## src/rtl/seg_memory_pkg.sv

```systemverilog
// seg_memory_pkg: shared constants for the MEM stage
package seg_memory_pkg;
  localparam int MEMREAD  = 8;
  localparam int MEMWRITE = 7;
  localparam int BRANCH   = 6;
  localparam int BRANCHNE = 5;
  localparam int UNSIGNED = 4;
  localparam int SIZE_HI  = 3;
  localparam int SIZE_LO  = 2;
  localparam logic [1:0] SZ_BYTE = 2'b00;
  localparam logic [1:0] SZ_HALF = 2'b01;
  localparam logic [1:0] SZ_WORD = 2'b10;
  localparam logic [0:0] ST_IDLE   = 1'b0;
  localparam logic [0:0] ST_ACCESS = 1'b1;
endpackage

```

## src/rtl/seg_memory_align.sv

```systemverilog
// seg_memory_align: byte-lane steering, alignment check and load extension
module seg_memory_align
  import seg_memory_pkg::*;
#(
  parameter int LEN = 32
) (
  input  logic [1:0]     i_addr,
  input  logic [1:0]     i_size,
  input  logic           i_unsigned,
  input  logic [LEN-1:0] i_wdata,
  input  logic [LEN-1:0] i_rdata,
  output logic [3:0]     o_be,
  output logic [LEN-1:0] o_wdata,
  output logic [LEN-1:0] o_rdata,
  output logic           o_mis
);
  logic is_byte, is_half;
  logic [7:0] lane_b;
  logic [15:0] lane_h;
  // size 11 falls through to word handling everywhere
  always_comb begin
    is_byte = i_size == SZ_BYTE;
    is_half = i_size == SZ_HALF;
    lane_b = i_rdata[{i_addr, 3'b000} +: 8];
    lane_h = i_addr[1] ? i_rdata[31:16] : i_rdata[15:0];
    o_mis = is_half ? i_addr[0] : !is_byte & (i_addr != 2'b00);
    o_be = is_byte ? 4'b0001 << i_addr : is_half ? (i_addr[1] ? 4'b1100 : 4'b0011) : 4'b1111;
    o_wdata = is_byte ? {(LEN/8){i_wdata[7:0]}} : is_half ? {(LEN/16){i_wdata[15:0]}} : i_wdata;
    o_rdata = is_byte ? {{(LEN-8){!i_unsigned & lane_b[7]}}, lane_b} :
              is_half ? {{(LEN-16){!i_unsigned & lane_h[15]}}, lane_h} : i_rdata;
  end
endmodule

```

## src/rtl/seg_memory.sv

```systemverilog
// seg_memory: MIPS MEM stage with req/ack data RAM access and MEM/WB register
module seg_memory
  import seg_memory_pkg::*;
#(
  parameter int LEN        = 32,
  parameter int NB_ADDR    = 5,
  parameter int NB_CTRL_WB = 2,
  parameter int NB_CTRL_M  = 9
) (
  input  logic                  i_clk,
  input  logic                  i_rst,
  input  logic                  i_valid,
  input  logic                  i_flush,
  input  logic [LEN-1:0]        i_ALU_result,
  input  logic [LEN-1:0]        i_write_data,
  input  logic [NB_ADDR-1:0]    i_write_register,
  input  logic                  i_ALU_zero,
  input  logic [LEN-1:0]        i_PC_branch,
  input  logic [NB_CTRL_WB-1:0] i_ctrl_wb_bus,
  input  logic [NB_CTRL_M-1:0]  i_ctrl_mem_bus,
  output logic                  o_mem_req,
  output logic                  o_mem_we,
  output logic [LEN-1:0]        o_mem_addr,
  output logic [3:0]            o_mem_be,
  output logic [LEN-1:0]        o_mem_wdata,
  input  logic                  i_mem_ack,
  input  logic [LEN-1:0]        i_mem_rdata,
  output logic                  o_stall,
  output logic                  o_PCSrc,
  output logic [LEN-1:0]        o_PC_branch,
  output logic                  o_misaligned,
  output logic [LEN-1:0]        o_rd_mem_forwarding,
  output logic [LEN-1:0]        o_read_data,
  output logic [LEN-1:0]        o_ALU_result,
  output logic [NB_ADDR-1:0]    o_write_register,
  output logic [NB_CTRL_WB-1:0] o_ctrl_wb_bus
);
  logic [0:0] state;
  logic idle, live, acc, mis, fault, unused_ok;
  logic [LEN-1:0] ext;

  seg_memory_align #(.LEN(LEN)) u_align (
    .i_addr     (i_ALU_result[1:0]),
    .i_size     (i_ctrl_mem_bus[SIZE_HI:SIZE_LO]),
    .i_unsigned (i_ctrl_mem_bus[UNSIGNED]),
    .i_wdata    (i_write_data),
    .i_rdata    (i_mem_rdata),
    .o_be       (o_mem_be),
    .o_wdata    (o_mem_wdata),
    .o_rdata    (ext),
    .o_mis      (mis)
  );

  assign unused_ok = ^i_ctrl_mem_bus[1:0];
  assign idle = state == ST_IDLE;
  assign live = i_valid & !i_flush;
  assign acc = live & (i_ctrl_mem_bus[MEMREAD] | i_ctrl_mem_bus[MEMWRITE]);
  assign fault = acc & mis;
  assign o_stall = idle ? acc & !mis : !i_mem_ack;
  assign o_mem_req = !idle & !i_rst;
  assign o_mem_we = o_mem_req & i_ctrl_mem_bus[MEMWRITE];
  assign o_mem_addr = {i_ALU_result[LEN-1:2], 2'b00};
  assign o_PCSrc = live & i_ctrl_mem_bus[BRANCH] & (i_ALU_zero ^ i_ctrl_mem_bus[BRANCHNE]);
  assign o_PC_branch = i_PC_branch;
  assign o_rd_mem_forwarding = i_ALU_result;

  // stalling means "an access is pending", so the stall itself steers the FSM
  always_ff @(posedge i_clk) begin
    if (i_rst) state <= ST_IDLE;
    else state <= o_stall ? ST_ACCESS : ST_IDLE;
  end

  // MEM/WB register; a flush arriving mid-access must not kill the committing op
  always_ff @(posedge i_clk) begin
    if (i_rst) begin
      o_read_data      <= '0;
      o_ALU_result     <= '0;
      o_write_register <= '0;
      o_ctrl_wb_bus    <= '0;
    end else if (!o_stall) begin
      o_read_data      <= !idle & i_ctrl_mem_bus[MEMREAD] ? ext : '0;
      o_ALU_result     <= i_ALU_result;
      o_write_register <= i_write_register;
      o_ctrl_wb_bus    <= (idle & !live) | fault ? '0 : i_ctrl_wb_bus;
    end
  end

  // alignment fault is a one-cycle pulse alongside the bubble it creates
  always_ff @(posedge i_clk) begin
    if (i_rst) o_misaligned <= 1'b0;
    else o_misaligned <= fault;
  end
endmodule

```

## config.mk

```make
export PLATFORM = asap7
export DESIGN_NAME = seg_memory
export DESIGN_NICKNAME = d
export VERILOG_FILES = /design/src/rtl/seg_memory_pkg.sv /design/src/rtl/seg_memory_align.sv /design/src/rtl/seg_memory.sv
export SDC_FILE = /design/constraint.sdc
export NUM_CORES = 1
export LEC_CHECK = 0
export ABC_AREA = 1
export BUFFER_PORTS_ARGS = -buffer_cell BUFx4_ASAP7_75t_R
export CAP_MARGIN = 20
export CORE_MARGIN = 0.5
export CORE_UTILIZATION = 47
export CORNER = BC
export CTS_CLUSTER_SIZE = 8
export DETAILED_ROUTE_END_ITERATION = 12
export PLACE_DENSITY = 0.95
export SLEW_MARGIN = 20
export SYNTH_ARGS = -nofsm -noshare
export SYNTH_HDL_FRONTEND = slang
export SYNTH_SLANG_ARGS = --single-unit
```

## constraint.sdc

```tcl
# times in ps, capacitances in fF
create_clock -name i_clk -period 220 [get_ports i_clk]
set_input_delay 44 -clock i_clk [delete_from_list [all_inputs] [get_ports i_clk]]
set_output_delay 44 -clock i_clk [all_outputs]
set_load 2 [all_outputs]
```

Word-level counts from Yosys, hierarchy flattened
Index checks and enable logic that the tools add are counted.
{"block": "word_totals", "regBits": 73, "input_bits": 150, "wordCells": 48}
{"block": "op_classes", "n_eq_ne": 1, "shift": 2, "muxes": 13, "bitwise_logic": 17, "n_reduce_logical": 9}
{"op": "32-bit 2-to-1 mux", "count": 5}
{"op": "32-bit by 6-bit indexed part select with 8-bit output", "count": 1}
{"op": "16-bit 2-to-1 mux", "count": 1}
{"op": "1-bit bitwise AND", "count": 13}
{"op": "4-bit 2-to-1 mux", "count": 3}
{"op": "1-bit logical NOT", "count": 7}
{"op": "1-bit by 2-bit << shifter with 4-bit output, first input constant", "count": 1}
{"op": "1-bit 2-to-1 mux", "count": 3}
{"op": "2-bit by 1-bit == test with 1-bit output, second input constant", "count": 1}
{"op": "2-bit logical NOT", "count": 1}
{"op": "2-bit 2-to-1 mux", "count": 1}
{"op": "1-bit bitwise OR", "count": 2}
{"op": "2-bit nonzero test", "count": 1}
{"op": "1-bit NOT", "count": 1}
{"op": "1-bit XOR", "count": 1}

Logic depth before layout (Yosys ltp)
Gate-level depths: netlist of run 1.
{"block": "depth", "depth_word": 8, "depth_mapped": 9, "ltp_nobuf": 8}

By module
From an unflattened synthesis of run 1, not the netlist that was laid out.
{"block": "hier_totals", "cells_unflattened": 827, "hier_area_um2": 93.487}
{"mod": "seg_memory", "instances": 1, "cells_each": 543, "area_each_um2": 65.406}
{"mod": "seg_memory_align", "instances": 1, "cells_each": 284, "area_each_um2": 28.081}

Worst setup path after synthesis of run 1
OpenSTA, ideal clock, no wires.
{"block": "synth_path", "path_kind": "input to output", "from": "in i_ctrl_mem_bus[3]", "to": "out o_mem_wdata[10]", "t_arrival_ps": 145.0, "path_slack_ps": 31.0, "stages": 5, "n_path_buf": 2, "cell_sequence": "BUFx12f -> NOR2x2 -> INVx1 -> BUFx2 -> AO21x1"}
{"block": "synth_between", "elab_chain_cells": 2}
{"element": "start: declaration", "line_no": "seg_memory.sv:20", "text": "input logic [NB_CTRL_M-1:0] i_ctrl_mem_bus,"}
{"element": "2-bit logical NOT", "line_no": "seg_memory_align.sv:22", "text": "is_byte = i_size == SZ_BYTE;"}
{"element": "32-bit 2-to-1 mux", "line_no": "seg_memory_align.sv:28", "text": "o_wdata = is_byte ? {(LEN/8){i_wdata[7:0]}} : is_half ? {(LEN/16){i_wdata[15:0]}} : i_wdata;"}
{"element": "end: declaration", "line_no": "seg_memory.sv:25", "text": "output logic [LEN-1:0] o_mem_wdata,"}
Every way passes these cells.

Final worst setup path of run 1
{"block": "layout_path", "from": "reg state", "to": "out o_stall"}
{"block": "layout_between", "elab_chain_cells": 1}
{"element": "start: declaration", "line_no": "seg_memory.sv:38", "text": "logic [0:0] state;"}
{"element": "start signal: assignment", "line_no": "seg_memory.sv:70", "text": "else state <= o_stall ? ST_ACCESS : ST_IDLE;"}
{"element": "1-bit 2-to-1 mux", "line_no": "seg_memory.sv:59", "text": "assign o_stall = idle ? acc & !mis : !i_mem_ack;"}
{"element": "end: declaration", "line_no": "seg_memory.sv:28", "text": "output logic o_stall,"}
Every way passes these cells.

==> impl_metrics.csv, run 1 <==
group,metric,value,unit
status,status,"finished, final reports clean",
setup_path,crit_path_end,"o_stall",
route,wire_per_inst,1.86,um
floorplanning,initial_core_util,48.4,%
sta,finalSetupTns,0,ps
sta,finalSetupViolCount,0,
global_routing,grt_max_degree,69,
logic_synthesis,yosysSeqAreaShare,26.8,%
logic_synthesis,synth_cell_types,28,
setup_path,critPathLaunch,"state",
global_routing,grt_pass1_wl,2.79,mm
clock_network,clock-sinks,73,
sta,relSlewSlack,67.5,%
route,drt_iter0_markers,97,
route,final_antenna_net_count,0,
logic_synthesis,yosysWarnings,1,
route,dr.pass1.iters,6,
placement,dp.final_hpwl,1.51,mm
global_routing,first_global_vias,5826,
job,cap_violations,0,
setup_path,r2r_cells,7,
clock_network,cts_max_level,3,
sta,finalMaxSlewViolations,0,
sta,max_freq,4720,MHz
clock_network,cts-root-buf,"BUFx4",
setup_path,crit_path_start_kind,"flop",
global_routing,grt.total_usage,11.1,%
floorplanning,core_area,164,sq um
logic_synthesis,ys_seq_elements,73,
setup_path,cp-end-kind,"output pin",
setup_path,crit_buf_inv,3,
sta,timing.final.hold_violations,0,
clock_network,clockBufferDepth,2,
floorplanning,die_h,14.0,um
final_layout,area_growth_syn_to_layout,33.2,%
setup_path,slowest_stage,"DFFHQNx1",
final_layout,n_antenna_cell,0,
clock_network,cts_tree,"built",
setup_path,required,176,ps
final_layout,drive_gt1_share,46.4,%
sta,tightest_slew,104,ps
sta,finClkSkew,2.09,ps
logic_synthesis,synthesis.area,79.3,sq um
final_layout,nets,1010,
pwr,power.density,13900,nW/um^2
sta,post-route-min-period,212,ps
setup_path,worst-endpoint-arrival,168,ps
logic_synthesis,synthCells,675,
placement,port_buffers,289,
clock_network,cts.clk_slew.worst_paths,20,ps
setup_path,critical_path_class,"flop to output pin",
pwr,irDropWorstVdd,4.87,mV
clock_network,cts_buffers,9,
setup_path,crit_fanout,5,
setup_path,cp.depth,5,
clock_network,clock_latency,47,ps
worst_hold_path,hp-class,"primary input to flop",
route,remaining_drc_errors,0,
global_routing,grt-ovfl-total,0,
setup_path,ff2ff_setup_slack,27,ps
logic_synthesis,avgSynthCellArea,0.118,sq um
setup_path,crit_path_max_incr_delay,48,ps
sta,rsz0062_at_grt,"false",
route,avgViaCountPerCell,6.49,
route,routed_wl,1.78,mm
clock_network,ctsHoldBuffers,0,
pwr,total_power,1.46,mW
sta,min_period_over_period,96.3,%
placement,gp_congestion,0.614,
clock_network,postCtsSetupRepairBufs,1,
pwr,p_leak,66.7,nW
floorplanning,row_count,47,
setup_path,crit_chain,"NOR2x1, INVx1, OAI21x1, BUFx6f, BUFx4",
floorplanning,ios,358,
floorplanning,die_w,14.0,um
clock_network,cts-resized-gates,0,
setup_path,r2r-end,"o_read_data[28]",
floorplanning,dieArea,196,sq um
setup_path,reg2reg_from,"state",
route,vias,6228,
setup_path,cp_top_family,"flip-flops",
flip-flops by register name (all words and copies together) (netlist names):
signal / cells
o_ALU_result: 32
o_read_data: 32
o_ctrl_wb_bus: 2
o_misaligned: 1
state: 1
o_write_register: 5
cells in the final DEF (no fill, tap or decap), drive strengths merged:
cell,synthesis,routed
BUF,144,328
AOI21,75,75
AND2,35,35
XOR2,1,1
NOR2,14,14
AOI22,19,19
INV,89,92
OR2,1,1
DFFHQN,73,73
AO21,27,27
NAND3,31,31
OAI21,71,71
TIELO,1,2
CKINVDC,0,2
AND3,2,2
NAND2,83,83
AND4,1,1
AO221,8,8
metal layers:
layer  global-route usage, %  vias up  routed length (um)
M1                         -     2432                   -
M2                      21.8     3129                 552
M3                      21.9      483                 825
M4                      6.26      166                 287
M5                      4.05       16                 114
M6                     0.272        2                   1
M7                         0        -                   0
logic make-up (layout without fill, tap and decap cells):
family          after synthesis  in the layout  synth area share (%)
compound gates              200            200                  29.4
xor+xnor                      1              1                 0.202
flops                        73             73                  26.8
buf+inv                     233            422                  20.5
other cells                   1              2                0.0551
simple gates                167            167                  23.0
worst reg2reg max path, stage by stage (launching register included):
cell,delay (ps)
DFFHQNx1,48
NOR2x1,12
INVx1,9
OAI21x1,13
BUFx3,18
BUFx24,21
NAND3x1,62
NAND2x2,7
power breakdown:
| group | internal, mW | leakage [nW] | switching [mW] | total (mW) |
|---|---|---|---|---|
| clock network | 0.235 | 1.95 | 0.204 | 0.439 |
| registers | 0.522 | 11.8 | 0.0161 | 0.538 |
| logic | 0.248 | 52.9 | 0.237 | 0.486 |
cell usage after synthesis:
library cell  instances  area [sq um]
NAND3x1              31          4.97
NOR2x2                3         0.437
BUFx4                 4         0.408
OR2x2                 1        0.0875
NAND2x2              21          3.06
BUFx12f               2         0.525
INVx2                 5         0.292
TIELOx1               1        0.0437
INVx1                82          3.59
AND4x1                1         0.102
BUFx5                 1         0.117
XOR2x2                1         0.160
INVx8                 1         0.146
AOI22x1              19          2.77
NOR2x1               11         0.962
BUFx3                 5         0.437
INVx6                 1         0.117
AO21x1               27          2.36
NAND2x1              62          5.42
BUFx4f                4         0.467
AOI21x1              75          8.75
AND3x1                2         0.175
OAI21x1              71          8.28
BUFx6f               11          1.60
AO221x1               8          1.17
BUFx2               117          8.53
AND2x2               35          3.06
DFFHQNx1             73          21.3
area by class of cell:
type	instances	area [sq um]
well taps	94	2.74
multi-input cells	368	41.8
inverters	89	4.14
tie cells	2	0.0875
clock inverters	5	0.889
fillers	797	58.1
clock buffers	11	1.79
flip-flops and latches	73	21.3
repair buffers	317	32.9
worst min-delay path by stage:
stage / slack [ps] / end / startpoint / cells past startpoint
global placement: 35 / o_read_data[5] / o_read_data[5] / 1
global route: 7 / o_ALU_result[0] / i_rst / 2
detailed placement: 35 / o_read_data[5] / o_read_data[5] / 1
finish: 9 / o_ALU_result[0] / i_rst / 2
CTS: 8 / o_ALU_result[0] / i_rst / 2
floorplan: 34 / o_read_data[5] / o_read_data[5] / 1
metrics by stage:
step           utilization (%)  hold slack [ps]  worst slack (ps)  area [sq um]  std cells
2_1_floorplan                -             34.0              31.0          79.4        676
3_3_place_gp              62.7             35.1              14.8           103        939
3_5_place_dp              62.7             34.9              14.3           103        939
4_1_cts                   64.3             7.70             0.532           105        956
5_1_grt                   64.5             6.76             0.986           106        959
6_report                  64.5             8.71              8.12           106        959
Note: power is estimated with default switching activity, not from simulation.
==> run 2: changes to the inputs <==
ABC_AREA = default   (was 1)
CORE_UTILIZATION = 43   (was 47)
PLACE_DENSITY = 0.94   (was 0.95)
==> run 2 against run 1 <==
Flip-flop and latch count stayed put. Fmax decreased by 1.6%. Total power decreased by 9.8%.
==> impl_metrics.csv, run 2 <==
group,metric,value,unit
setup_path,cp-end-kind,"output pin",
logic_synthesis,ys_async_sr_fraction,0,%
floorplanning,dieArea,169,sq um
route,avgViaCountPerCell,6.78,
floorplanning,core_area,142,sq um
placement,pre_cts_slack,-5.04,ps
logic_synthesis,synth_cell_types,29,
sta,rsz0062_at_grt,"false",
sta,fin_worst_hold_slack,10.5,ps
setup_path,critical_path_class,"primary input to output pin",
route,dr.pass1.iters,4,
pwr,total_power,1.32,mW
placement,dp.final_hpwl,1.40,mm
sta,relSlewSlack,82.1,%
clock_network,cts_max_level,3,
placement,port_buffers,289,
global_routing,grt_max_degree,38,
sta,timing.final.hold_violations,0,
logic_synthesis,ys_top_cells_by_area,"DFFHQNx1 (34%), BUFx2 (15%), AND2x2 (8.3%), AO22x1 (8.0%), AO32x1 (6.4%)",
worst_hold_path,hp-class,"primary input to flop",
route,vias,5596,
pwr,p_leak,59.2,nW
final_layout,final_cell_mix,"BUFx4 (297), INVx1 (81), DFFHQNx1 (73)",
logic_synthesis,yosysSeqAreaShare,34.3,%
sta,max_freq,4640,MHz
floorplanning,ios,358,
setup_path,worst-endpoint-arrival,171,ps
final_layout,mostFrequentLayoutCell,"BUFx4",
sta,finalMaxSlewViolations,0,
logic_synthesis,yosysTopAreaCell,"DFFHQNx1",
worst_hold_path,min_delay_path_depth,2,
logic_synthesis,synth_top_area_share,34.3,%
floorplanning,die_w,13.0,um
global_routing,grt-ovfl-total,0,
logic_synthesis,avgSynthCellArea,0.114,sq um
clock_network,clockBufferDepth,2,
sta,post-route-min-period,215,ps
route,wl_m2,530,um
route,remaining_drc_errors,0,
route,wl_m4,285,um
floorplanning,die_h,13.0,um
logic_synthesis,synthesis.area,62.1,sq um
logic_synthesis,synthCells,545,
status,status,"finished, final reports clean",
sta,finClkSkew,2.45,ps
logic_synthesis,post-synth-top-count-cell,"BUFx2",
placement,gp_congestion,0.604,
sta,final.setup.worst_slack,4.66,ps
logic_synthesis,ys_seq_elements,73,
final_layout,area_growth_syn_to_layout,42.1,%
job,cap_violations,0,
sta,tightest_slew,57.3,ps
route,routed_wl,1.73,mm
global_routing,grt.total_usage,12.3,%
pwr,power.density,14900,nW/um^2
clock_network,cts_buffers,9,
logic_synthesis,synth_common_cells,"BUFx2 (126), INVx1 (82), DFFHQNx1 (73)",
route,dr_wl_m3,820,um
sta,min_period_over_period,97.9,%
floorplanning,row_count,44,
clock_network,cts-root-buf,"BUFx4",
setup_path,crit_fanout,18,
route,wire_per_inst,2.09,um
sta,finalSetupViolCount,0,
pwr,irDropWorstVdd,5.13,mV
final_layout,reg_top3,"o_ALU_result (32), o_read_data (32), o_write_register (5)",
final_layout,n_antenna_cell,0,
global_routing,grt_pass1_wl,2.56,mm
setup_path,r2r_cells,8,
clock_network,cts.clk_slew.worst_paths,20,ps
logic_synthesis,yosysWarnings,1,
route,top_layer,"M6",
global_routing,first_global_vias,5167,
final_layout,nets,882,
clock_network,cts_tree,"built",
logic_synthesis,synth_flop_cell,"DFFHQNx1",
clock_network,clock_latency,48,ps
setup_path,crit_path_start_kind,"primary input",
route,final_antenna_net_count,0,
floorplanning,initial_core_util,43.8,%
final_layout,drive_gt1_share,58.1,%
route,drt_iter0_markers,157,
clock_network,clock-sinks,73,
setup_path,required,176,ps
==> run 2: cell types whose count changed after synthesis, moves of 21 or more <==
cell     change
NAND2x2     -21
AOI21x1     -73
AO22x1      +38
OAI21x1     -71
NAND3x1     -31
AO32x1      +34
NAND2x1     -59
AND2x2      +24
==> run 2: worst paths after layout <==
path | slack, ps | end | from
worst max-delay path | 5 | o_mem_wdata[9] | i_ctrl_mem_bus[3]
worst min-delay path | 10 | o_write_register[2] | i_write_register[2]
worst max register to register | 21 | o_read_data[27] | state
worst min register to register | 43 | o_read_data[17] | o_read_data[17]
==> run 2: kinds of logic after synthesis <==
kind of cell / after synthesis / share of synthesized area, %
compound gates: 141 / 26.9
xor+xnor: 1 / 0.258
buf+inv: 220 / 22.7
flops: 73 / 34.3
other cells: 1 / 0.0704
simple gates: 109 / 15.7
==> run 2: layout make-up <==
type | count | area [sq um]
tie cells | 2 | 0.0875
clock inverters | 6 | 0.583
flip-flops and latches | 73 | 21.3
clock buffers | 10 | 1.36
multi-input cells | 251 | 26.7
inverters | 82 | 3.60
repair buffers | 313 | 32.1
well taps | 88 | 2.57
fillers | 707 | 53.5
==> run 2: report_power, final <==
part | total [mW] | internal [mW] | switching (mW)
Clock | 0.389 | 0.179 | 0.210
Combinational | 0.407 | 0.246 | 0.160
Sequential | 0.524 | 0.518 | 0.00571
==> run 2: timing repair <==
item                       in CTS  in global routing
hold buffers                    0                  0
gates cloned                    0                  0
resized for setup               2                  1
setup buffers                   2                  1
pin swaps                       1                  1
setup endpoints to repair       9                  1
==> run 2: critical path, stage by stage <==
cell and delay [ps]:
BUFx4 17, BUFx3 25, NOR2x2 23, AND2x2 21
AO21x1 16, BUFx4 19
==> run 2: metal layers <==
layer	global-route usage (%)	up-vias
M3	25.9	501
M7	0	-
M5	3.75	16
M4	7.11	164
M1	-	2114
M6	0.285	0
M2	22.7	2801
==> run 2: stage by stage <==
stage / setup TNS, ps / cells / util [%] / instance area (sq um)
after CTS: 0 / 825 / 62.3 / 88.3
final: 0 / 825 / 62.3 / 88.3
after global routing: 0 / 825 / 62.3 / 88.3
after floorplan: 0 / 546 / - / 62.2
after global placement: -14.7 / 807 / 60.7 / 86.1
after detailed placement: -30.1 / 807 / 60.7 / 86.1
